`config.mk`:
```
export PLATFORM = ihp-sg13g2
export DESIGN_NAME = forward_ctrl
export DESIGN_NICKNAME = d
export VERILOG_FILES = /design/src/rtl/forward_ctrl.sv
export SDC_FILE = /design/constraint.sdc
export NUM_CORES = 1
export LEC_CHECK = 0
export BUFFER_PORTS_ARGS = -buffer_cell sg13g2_buf_2
export CAP_MARGIN = 20
export CORE_ASPECT_RATIO = 1.1
export CORE_MARGIN = 18
export CORE_UTILIZATION = 30
export DETAILED_ROUTE_END_ITERATION = 16
export HOLD_SLACK_MARGIN = 0.15
export PLACE_DENSITY = 0.51
export SETUP_SLACK_MARGIN = 0.02
export SLEW_MARGIN = 20
export SYNTH_ARGS = -nofsm -noshare
export SYNTH_HDL_FRONTEND = slang
export SYNTH_SLANG_ARGS = --single-unit
export TNS_END_PERCENT = 5
```
`constraint.sdc`:
```
create_clock -name clk -period 3.77 [get_ports clk]
set_clock_uncertainty 0.15 [all_clocks]
set_input_delay 0.754 -clock clk [delete_from_list [all_inputs] [get_ports clk]]
set_output_delay 0.754 -clock clk [all_outputs]
set_load 0.1 [all_outputs]
```
`src/rtl/forward_ctrl.sv`:
```
// -----------------------------------------------------------------------------
// forward_ctrl
//   Forwarding and load-use hazard controller for a 4-stage ID->EX->MEM->WB
//   pipeline. It tracks the destination tags of the instructions in EX (t1)
//   and MEM (t2). For each EX operand it produces a registered mux select:
//   00 = register file, 10 = EX/MEM result, 01 = MEM/WB result.
//   A load in EX that feeds the instruction in ID stalls ID for one cycle.
//   Each such stall is counted in a saturating counter.
//
// Parameters
//   RA_W   register address width
//   CNT_W  load-use stall counter width
//
// Ports
//   clk, rst_n        clock (rising edge), asynchronous active-low reset
//   id_valid          ID holds a real instruction
//   id_rs_a/id_use_a  operand A source register / operand A reads a register
//   id_rs_b/id_use_b  operand B source register / operand B reads a register
//   id_rd/id_we       ID destination register / ID instruction writes it
//   id_load           ID instruction is a memory load
//   hold              freeze all state (memory wait)
//   flush             kill the ID instruction (taken branch)
//   stall             freeze PC/IF/ID this cycle (combinational)
//   sel_a/sel_b       forwarding selects for the EX operand muxes (registered)
//   ex_valid          EX holds a real instruction (registered)
//   lu_stall_cnt      saturating count of load-use stalls
// -----------------------------------------------------------------------------
module forward_ctrl #(
    parameter int RA_W  = 3,
    parameter int CNT_W = 16
) (
    input  logic             clk,
    input  logic             rst_n,
    input  logic             id_valid,
    input  logic [RA_W-1:0]  id_rs_a,
    input  logic             id_use_a,
    input  logic [RA_W-1:0]  id_rs_b,
    input  logic             id_use_b,
    input  logic [RA_W-1:0]  id_rd,
    input  logic             id_we,
    input  logic             id_load,
    input  logic             hold,
    input  logic             flush,
    output logic             stall,
    output logic [1:0]       sel_a,
    output logic [1:0]       sel_b,
    output logic             ex_valid,
    output logic [CNT_W-1:0] lu_stall_cnt
);

    // EX-stage tag
    logic            t1_v_q,  t1_v_d;
    logic [RA_W-1:0] t1_rd_q, t1_rd_d;
    logic            t1_we_q, t1_we_d;
    logic            t1_ld_q, t1_ld_d;
    // MEM-stage tag. Whether it was a load no longer matters: its result is
    // available on the MEM/WB path either way.
    logic            t2_v_q,  t2_v_d;
    logic [RA_W-1:0] t2_rd_q, t2_rd_d;
    logic            t2_we_q, t2_we_d;

    logic [1:0]       sel_a_q, sel_a_d;
    logic [1:0]       sel_b_q, sel_b_d;
    logic             ex_valid_q, ex_valid_d;
    logic [CNT_W-1:0] cnt_q, cnt_d;

    // Per-operand hit against EX (match1) and MEM (match2), plus the select
    // the operand would get if the ID instruction issues this cycle.
    logic [1:0]      match1;
    logic [1:0]      match2;
    logic [1:0][1:0] op_sel;
    logic            issue;

    genvar gi;
    generate
        for (gi = 0; gi < 2; gi++) begin : g_op
            logic [RA_W-1:0] rs;
            logic            use_r;
            assign rs    = (gi == 0) ? id_rs_a  : id_rs_b;
            assign use_r = (gi == 0) ? id_use_a : id_use_b;
            assign match1[gi] = t1_v_q & t1_we_q & (t1_rd_q == rs) & use_r;
            assign match2[gi] = t2_v_q & t2_we_q & (t2_rd_q == rs) & use_r;
            // A load in EX has no result yet, so it never forwards from EX.
            // That case stalls instead and resolves through MEM next cycle.
            assign op_sel[gi] = (match1[gi] & ~t1_ld_q) ? 2'b10 :
                                match2[gi]              ? 2'b01 : 2'b00;
        end
    endgenerate

    // flush takes priority over a load-use stall
    assign stall = id_valid & ~flush & (|match1) & t1_ld_q;
    assign issue = id_valid & ~stall & ~flush;

    always_comb begin
        // defaults: everything holds
        t1_v_d     = t1_v_q;
        t1_rd_d    = t1_rd_q;
        t1_we_d    = t1_we_q;
        t1_ld_d    = t1_ld_q;
        t2_v_d     = t2_v_q;
        t2_rd_d    = t2_rd_q;
        t2_we_d    = t2_we_q;
        sel_a_d    = sel_a_q;
        sel_b_d    = sel_b_q;
        ex_valid_d = ex_valid_q;
        cnt_d      = cnt_q;
        if (!hold) begin
            t2_v_d  = t1_v_q;
            t2_rd_d = t1_rd_q;
            t2_we_d = t1_we_q;
            if (issue) begin
                t1_v_d     = 1'b1;
                t1_rd_d    = id_rd;
                t1_we_d    = id_we;
                t1_ld_d    = id_load;
                sel_a_d    = op_sel[0];
                sel_b_d    = op_sel[1];
                ex_valid_d = 1'b1;
            end else begin
                // bubble into EX
                t1_v_d     = 1'b0;
                sel_a_d    = 2'b00;
                sel_b_d    = 2'b00;
                ex_valid_d = 1'b0;
            end
            // a stall that was held counts once, on the releasing edge
            if (stall && (cnt_q != {CNT_W{1'b1}})) begin
                cnt_d = cnt_q + CNT_W'(1);
            end
        end
    end

    always_ff @(posedge clk or negedge rst_n) begin
        if (!rst_n) begin
            t1_v_q     <= 1'b0;
            t1_rd_q    <= '0;
            t1_we_q    <= 1'b0;
            t1_ld_q    <= 1'b0;
            t2_v_q     <= 1'b0;
            t2_rd_q    <= '0;
            t2_we_q    <= 1'b0;
            sel_a_q    <= 2'b00;
            sel_b_q    <= 2'b00;
            ex_valid_q <= 1'b0;
            cnt_q      <= '0;
        end else begin
            t1_v_q     <= t1_v_d;
            t1_rd_q    <= t1_rd_d;
            t1_we_q    <= t1_we_d;
            t1_ld_q    <= t1_ld_d;
            t2_v_q     <= t2_v_d;
            t2_rd_q    <= t2_rd_d;
            t2_we_q    <= t2_we_d;
            sel_a_q    <= sel_a_d;
            sel_b_q    <= sel_b_d;
            ex_valid_q <= ex_valid_d;
            cnt_q      <= cnt_d;
        end
    end

    assign sel_a        = sel_a_q;
    assign sel_b        = sel_b_q;
    assign ex_valid     = ex_valid_q;
    assign lu_stall_cnt = cnt_q;

endmodule

```
* Yosys cells after proc, flatten, opt, wreduce, memory -nomap -nowiden
Cells that the tools add are included.
Widths: inputs -> output; s select.
** Cells by class
- $add $sub $neg :: 1
- Multipliers :: 0
- Divide/modulo/power cells :: 0
- Magnitude comparators :: 0
- Equal/unequal tests :: 5
- Shift-type cells :: 0
- Muxes and demuxes :: 7
- Bitwise operators :: 21
- Reductions and logical operators :: 4
** Operators with widths (count)
- $and 1x1->1 :: 17
- $add 16x1->16 const B :: 1
- $ne 16x16->1 const B :: 1
- $eq 3x3->1 :: 4
- $mux 2 :: 4
- $not 1->1 :: 4
- $reduce_and 2->1 :: 2
- $mux 1 :: 3
- $reduce_or 2->1 :: 1
- $logic_and 1x1->1 :: 1
** Word-level totals
- Flip-flop bits (word level) :: 31
- Bits in latches :: 0
- Bits in writable memories :: 0
- Bits in read-only memories :: 0
- Input bits :: 18
- Output and inout port bits :: 22
- Word-level logic and storage cells :: 48
- Memories kept :: 0

* Depth between registers and ports, before layout
Gate-level depths: netlist (run 1).
- Depth in word-level cells :: 10
- Depth in mapped cells :: 6
- Mapped depth without buffers :: 5

* Least setup slack after synthesis (run 1)
No wires, ideal clock.
- Path kind :: input to output
- From :: in id_use_a
- To :: out stall
- Data arrival time :: 1.958 ns
- Required time :: 2.866 ns
- Path slack :: 0.908 ns
- Stages on the path :: 5
- Path buffers :: 1
- Path through :: and3_1 nand4_1 a21o_1 buf_2 nor2_1
** On the way
- Cells in the longest elaborated chain, start to end :: 4
** RTL lines
- from (decl) :: line 36 : input logic id_use_a,
- $and 1x1->1 :: line 81 : assign match1[gi] = t1_v_q & t1_we_q & (t1_rd_q == rs) & use_r;
- $reduce_or 2->1 :: line 91 : assign stall = id_valid & ~flush & (|match1) & t1_ld_q;
- $and 1x1->1 (2 in a row) :: line 91
- to (decl) :: line 44 : output logic stall,
No other way between the ends.

* Final worst setup path (run 1)
- From :: in id_use_b
- To :: out stall
** On the way
- Cells in the longest elaborated chain, start to end :: 4
** RTL lines
- from (decl) :: line 38 : input logic id_use_b,
- $and 1x1->1 :: line 81
- $reduce_or 2->1 :: line 91
- $and 1x1->1 (2 in a row) :: line 91
No other way between the ends.

==> results.py, run 1 <==
metrics = {
    "floorplan": {
        "num_rows": 26,
        "die_width_um": 128,
        "start_util": 0.310,
        "tap_cells": 0,
        "num_io_pins": 40,
        "die_h_um": 137,
        "die_area_sq_mm": 0.0175,
        "core_area_sq_mm": 0.00896,
    },
    "layout": {
        "num-nets-final": 213,
        "nFillCells": 579,
        "drive_above_1_share": 0.263,
        "num_antenna_cells": 0,
        "area_growth_pct": 19.3,
        "fin_util": 0.370,
    },
    "hold_path": {
        "hold_path_end": "sel_b[0]",
        "hold_path_class": "reg -> reg",
        "worstHoldStart": "sel_b[0]",
        "hold_depth": 2,
    },
    "global_routing": {
        "antenna_found_initial": 0,
        "grt_max_degree": 9,
        "grt_pass1_wl_mm": 8.32,
        "track_usage": 0.0445,
        "overflow": 0,
        "grt_pass1_vias": 1277,
    },
    "sta": {
        "drv_fanout": 0,
        "max_freq_mhz": 385,
        "tightest_slew_ns": 0.422,
        "rsz0062_at_grt": "no",
        "fin_crit_sh": 0.689,
        "maxSlewHeadroom": 0.832,
        "fin_crit_ns": 2.60,
        "finalSetupViolCount": 0,
        "finalHoldViolCount": 0,
        "finalMaxSlewViolations": 0,
        "setup_tns_ns": 0,
    },
    "yosys": {
        "netlist_instances": 140,
        "syn-num-nets": 158,
        "synth_top_area_frac": 0.546,
        "ys_ff_latch": 31,
        "avgSynthCellArea_sq_um": 19.9,
        "ys_types": 25,
        "synth_top_area_cell": "dfrbpq_1",
        "ys_warn_count": 1,
        "ys_top_cells_by_area": "dfrbpq_1 55%, xnor2_1 9.4%, mux2_1 6.5%, nand4_1 3.1%, xor2_1 2.6%",
        "ys_seq_area_frac": 0.546,
        "synth_area_sq_mm": 0.00278,
    },
    "worst_setup_path": {
        "rr_endpoint": "lu_stall_cnt[9]",
        "worstPathMaxFanout": 5,
        "startpoint_type": "primary input",
        "worst_r2r_path_depth": 5,
        "setup.worst_path.start": "id_use_b",
        "endpoint_kind": "primary output",
        "reg2reg_from": "t1_v_q",
        "path_cells": "buf_2 > and3_1 > nand4_1 > a21o_1 > nor2_1 > buf_2",
        "critical_path_buf_inv_count": 2,
        "arrival_ns": 1.69,
        "crit_top_cell": "buf_2",
        "cp_top_family": "simple AND/OR/NAND/NOR gates",
        "cp_slowest_cell": "nand4_1",
        "max_stage_delay_ns": 0.25,
        "reg2reg_slack_ns": 2.07,
        "cp.required_ns": 2.87,
        "worstSetupPathType": "in -> out",
    },
    "route": {
        "postRouteAntennaNets": 0,
        "vias_per_cell": 6.01,
        "drt_wl_total_mm": 5.22,
        "routedWlPerCell_um": 26.9,
        "dr.pass1.iters": 4,
        "drc_errors": 0,
        "drt-initial-drc-count": 67,
        "vias": 1165,
    },
    "power": {
        "power_density_mw_per_mm2": 215,
        "p_total_mw": 0.713,
        "leakage_nw": 367,
        "peakVddDrop_mv": 2.05,
    },
    "clock_network": {
        "cts_buffers": 9,
        "clk_latency_ns": 0.22,
        "ctsResizeCount": 0,
        "cts_setup_buffers": 0,
        "cts_tree": "built",
        "clkTransAtPathRegs_ns": 0.03,
        "clockRootBuffer": "buf_4",
        "clk_path_buf_depth": 2,
        "htree_levels": 3,
        "clkSinkCount": 31,
    },
    "place": {
        "dpl.hpwl_mm": 4.22,
        "portBuffers": 39,
        "place_congestion": 0.514,
    },
    "outcome": {
        "run_status": "finished clean",
    },
    "flow_run": {
        "maxCapViolCount": 0,
    },
}
[cell type report]
| cell class | count | area (sq um) | area share |
|---|---|---|---|
| clock buffer | 9 | 131 | 0.0394 |
| clock inverter | 1 | 5.44 | 0.00164 |
| inverter | 7 | 38.1 | 0.0115 |
| multi-input combinational | 98 | 1180 | 0.357 |
| sequential | 31 | 1520 | 0.458 |
| timing repair buffer | 48 | 437 | 0.132 |
[per-stage QoR]
step	hold WS [ns]	cell area (sq um)	std cells	setup slack, ns
final	0.142	3310	194	1.17
after detailed placement	0.132	3150	182	1.19
after global routing	0.166	3310	194	1.06
after floorplan	0.144	2780	140	0.908
after CTS	0.151	3310	194	1.18
after global placement	0.130	3150	182	1.19
[state kept, by name (all words and copies together) (netlist names)]
register and cells:
lu_stall_cnt 16, sel_a 2, sel_b 2, t1_ld_q 1
t1_rd_q 3, t1_v_q 1, t1_we_q 1, t2_rd_q 3
t2_v_q 1, t2_we_q 1
[Yosys cell counts]
cell / count
a21oi_1: 3
buf_2: 1
buf_1: 2
nand3_1: 7
buf_4: 1
nand4_1: 8
nand2_1: 8
nor2_1: 3
mux2_2: 2
nor4_2: 1
and2_1: 2
or2_1: 2
xnor2_1: 18
nor3_1: 7
a221oi_1: 1
and4_1: 3
inv_1: 7
xor2_1: 5
mux2_1: 10
nor4_1: 4
o21ai_1: 6
a21o_1: 3
and3_1: 3
dfrbpq_1: 31
nand2b_1: 2
[worst register-to-register path: cells and delay by family (launching register included)]
family	cells	stage delay [ns]
AND/OR/NAND/NOR	3	0.65
flip-flops	1	0.24
XOR/XNOR	1	0.10
AO/OA/AOI/OAI	1	0.44
[worst max-delay path by stage]
stage                     slack, ns     to  cells after the start
after floorplan                0.91  stall                      5
after global placement         1.19  stall                      6
after detailed placement       1.19  stall                      6
after CTS                      1.18  stall                      6
after global routing           1.06  stall                      6
final                          1.17  stall                      6
[metal layers]
layer | track usage | share of wire | wire, um | up-vias
Metal1 | - | - | - | 627
Metal2 | 0.114 | 0.56 | 2920 | 522
Metal3 | 0.0677 | 0.43 | 2230 | 16
Metal4 | 0.00104 | 0.014 | 71 | 0
Metal5 | 0 | 0 | 0 | -
[kinds of logic (layout without fill, tap and decap cells)]
group / Yosys count / in the layout / share of synthesized area
AOI/OAI and AO/OA: 13 / 13 / 0.0483
xor gates and xnor gates: 23 / 23 / 0.120
DFF: 31 / 31 / 0.546
buffers and inverters: 11 / 65 / 0.0274
muxes: 12 / 12 / 0.0796
and+or+nand+nor: 50 / 50 / 0.178
[where the power goes]
group / switching (mW) / internal (mW)
combinational: 0.0357 / 0.0322
sequential: 0.0167 / 0.468
clock: 0.0726 / 0.0878
total: 0.125 / 0.588
[what timing repair did]
| item | 4_1_cts | 5_1_grt |
|---|---|---|
| hold buffers | 2 | 0 |
| hold endpoints to repair | 2 | 0 |
| endpoints found under the setup margin | 0 | 0 |
[cell usage in the layout (no fill, tap or decap)]
cell type | Yosys | final
mux2_1 | 10 | 10
nand4_1 | 8 | 8
and4_1 | 3 | 3
or2_1 | 2 | 2
buf_4 | 1 | 9
buf_1 | 2 | 7
o21ai_1 | 6 | 6
a21o_1 | 3 | 3
and3_1 | 3 | 3
xnor2_1 | 18 | 18
nor3_1 | 7 | 7
nand2b_1 | 2 | 2
a221oi_1 | 1 | 1
nand2_1 | 8 | 8
nand3_1 | 7 | 7
nor4_1 | 4 | 4
and2_1 | 2 | 2
nor4_2 | 1 | 1
buf_2 | 1 | 39
dlygate4sd3_1 | 0 | 2
xor2_1 | 5 | 5
dfrbpq_1 | 31 | 31
mux2_2 | 2 | 2
inv_1 | 7 | 8
nor2_1 | 3 | 3
a21oi_1 | 3 | 3
(Power assumes the default switching activity.)
==> run 2: changes to the inputs <==
--- a/config.mk
+++ b/config.mk
@@ -12,7 +12,7 @@
 export CORE_UTILIZATION = 30
 export DETAILED_ROUTE_END_ITERATION = 16
 export HOLD_SLACK_MARGIN = 0.15
-export PLACE_DENSITY = 0.51
+export PLACE_DENSITY = 0.53
 export SETUP_SLACK_MARGIN = 0.02
 export SLEW_MARGIN = 20
 export SYNTH_ARGS = -nofsm -noshare
==> constraint.sdc (replaced) <==
create_clock -name clk -period 2.25 [get_ports clk]
set_clock_uncertainty 0.15 [all_clocks]
set_input_delay 0.45 -clock clk [delete_from_list [all_inputs] [get_ports clk]]
set_output_delay 0.45 -clock clk [all_outputs]
set_load 0.1 [all_outputs]
==> run 2 against run 1 <==
  * Sequential share of layout area down 0.35 points
  * Die area unchanged
  * Sequential power up 68%
  * Final area up 0.77%
  * Cell count up 1.5%
  * Register-to-register slack worse by 1.5 ns
  * Hold slack better by 0.0082 ns
  * Non-clock buffer count up 3
  * Setup slack worse by 0.77 ns
  * Combinational power up 72%
  * Clock power up 70%
  * Critical endpoint unchanged
  * Largest power group unchanged
==> results.py, run 2 (synthesis gave the netlist of run 1 again) <==
metrics = {
    "layout": {
        "fin_util": 0.373,
        "num-nets-final": 216,
        "num_antenna_cells": 0,
        "largest_reg_flops": 16,
        "area_growth_pct": 20.2,
        "stdcell_count": 197,
        "nFillCells": 583,
        "final_common_cell": "buf_2",
        "layout_common_cells": "39 x buf_2, 31 x dfrbpq_1, 18 x xnor2_1",
        "drive_above_1_share": 0.264,
    },
    "place": {
        "place_congestion": 0.503,
        "dpl.hpwl_mm": 4.50,
        "placedCellCount": 185,
        "portBuffers": 39,
    },
    "power": {
        "leakage_nw": 365,
        "power_density_mw_per_mm2": 360,
        "peakVddDrop_mv": 2.45,
    },
    "clock_network": {
        "clk_path_buf_depth": 2,
        "clockRootBuffer": "buf_4",
        "clkSinkCount": 31,
        "cts_tree": "built",
        "clk_latency_ns": 0.22,
        "htree_levels": 3,
        "cts_setup_buffers": 0,
        "clkTransAtPathRegs_ns": 0.03,
        "cts_buffers": 9,
    },
    "route": {
        "wl_metal3_mm": 2.30,
        "drc_errors": 0,
        "drt-initial-drc-count": 74,
        "drt_wl_total_mm": 5.64,
        "wl_metal2_mm": 3.22,
        "routedWlPerCell_um": 28.6,
        "metal4_length_um": 123,
        "postRouteAntennaNets": 0,
        "dr.pass1.iters": 4,
        "vias": 1209,
        "vias_per_cell": 6.14,
    },
    "sta": {
        "maxSlewHeadroom": 0.842,
        "fin_crit_sh": 0.823,
        "rsz0062_at_grt": "no",
        "max_freq_mhz": 540,
        "setup_tns_ns": 0,
        "fin_crit_ns": 1.85,
        "drv_fanout": 0,
        "finalMaxSlewViolations": 0,
        "tightest_slew_ns": 0.397,
        "finalSetupViolCount": 0,
        "finalHoldViolCount": 0,
    },
    "floorplan": {
        "num_rows": 26,
        "core_area_sq_mm": 0.00896,
        "num_io_pins": 40,
        "die_area_sq_mm": 0.0175,
        "tap_cells": 0,
        "die_width_um": 128,
        "die_h_um": 137,
        "start_util": 0.310,
    },
    "global_routing": {
        "overflow": 0,
        "grt_pass1_wl_mm": 8.67,
        "grt_max_degree": 9,
        "antenna_found_initial": 0,
        "track_usage": 0.0470,
        "grt_pass1_vias": 1338,
    },
    "worst_setup_path": {
        "crit_top_cell": "buf_2",
        "max_stage_delay_ns": 0.22,
        "reg2reg_slack_ns": 0.60,
        "path_cells": "buf_2 > and3_1 > nand4_1 > a21o_1 > nor2_2 > buf_2",
        "cp.required_ns": 1.65,
        "arrival_ns": 1.25,
        "endpoint_kind": "primary output",
        "cp_slowest_cell": "buf_2",
        "worstPathMaxFanout": 3,
        "startpoint_type": "primary input",
        "worstSetupPathType": "in -> out",
    },
    "outcome": {
        "run_status": "finished clean",
    },
    "hold_path": {
        "hold_path_class": "reg -> reg",
    },
    "flow_run": {
        "maxCapViolCount": 0,
    },
}
-- run 2: area by class of cell --
type                       instances  area [sq um]  area share
timing repair buffer              51           459       0.137
multi-input combinational         98          1190       0.356
clock buffer                       9           131      0.0391
sequential                        31          1520       0.455
inverter                           7          38.1      0.0114
clock inverter                     1          5.44     0.00163
-- run 2: what timing repair did --
item                                    CTS  global route
endpoints found under the hold margin     2             0
gates resized for setup                   0             0
hold buffers                              2             0
endpoints found under the setup margin    0             0
-- run 2: worst max-delay path, delay by kind of cell --
family	cells	cell delay, ns
buffers and inverters	2	0.28
AND/OR/NAND/NOR	3	0.33
AO/OA/AOI/OAI	1	0.19
-- run 2: stage by stage --
stage	total power [mW]	setup slack, ns	hold WS [ns]	cell area, sq um
floorplan	0.892	0.169	0.144	2780
global placement	0.931	0.403	0.131	3170
detailed placement	0.939	0.343	0.134	3170
CTS	1.21	0.392	0.152	3340
global route	1.25	0.346	0.167	3340
finish	1.20	0.399	0.151	3340
-- run 2: report_power, final --
| group | internal, mW | switching (mW) |
|---|---|---|
| combinational | 0.0543 | 0.0629 |
| sequential | 0.784 | 0.0291 |
| clock | 0.147 | 0.126 |
-- run 2: worst paths after layout --
path	from	endpoint	cells past startpoint
setup / recovery	id_use_a	stall	6
hold / removal	sel_b[0]	sel_b[0]	2
setup reg to reg	t1_v_q	lu_stall_cnt[9]	6
hold reg to reg	sel_b[0]	sel_b[0]	2
max in group asynchronous	rst_n	lu_stall_cnt[5]	3
min in group asynchronous	rst_n	lu_stall_cnt[15]	1
-- run 2: per-layer routing --
| metal | vias to the layer above | track usage | share of wire |
|---|---|---|---|
| Metal1 | 635 | - | - |
| Metal5 | - | 0 | 0 |
| Metal3 | 18 | 0.0658 | 0.41 |
| Metal4 | 0 | 0.00391 | 0.022 |
| Metal2 | 556 | 0.124 | 0.57 |
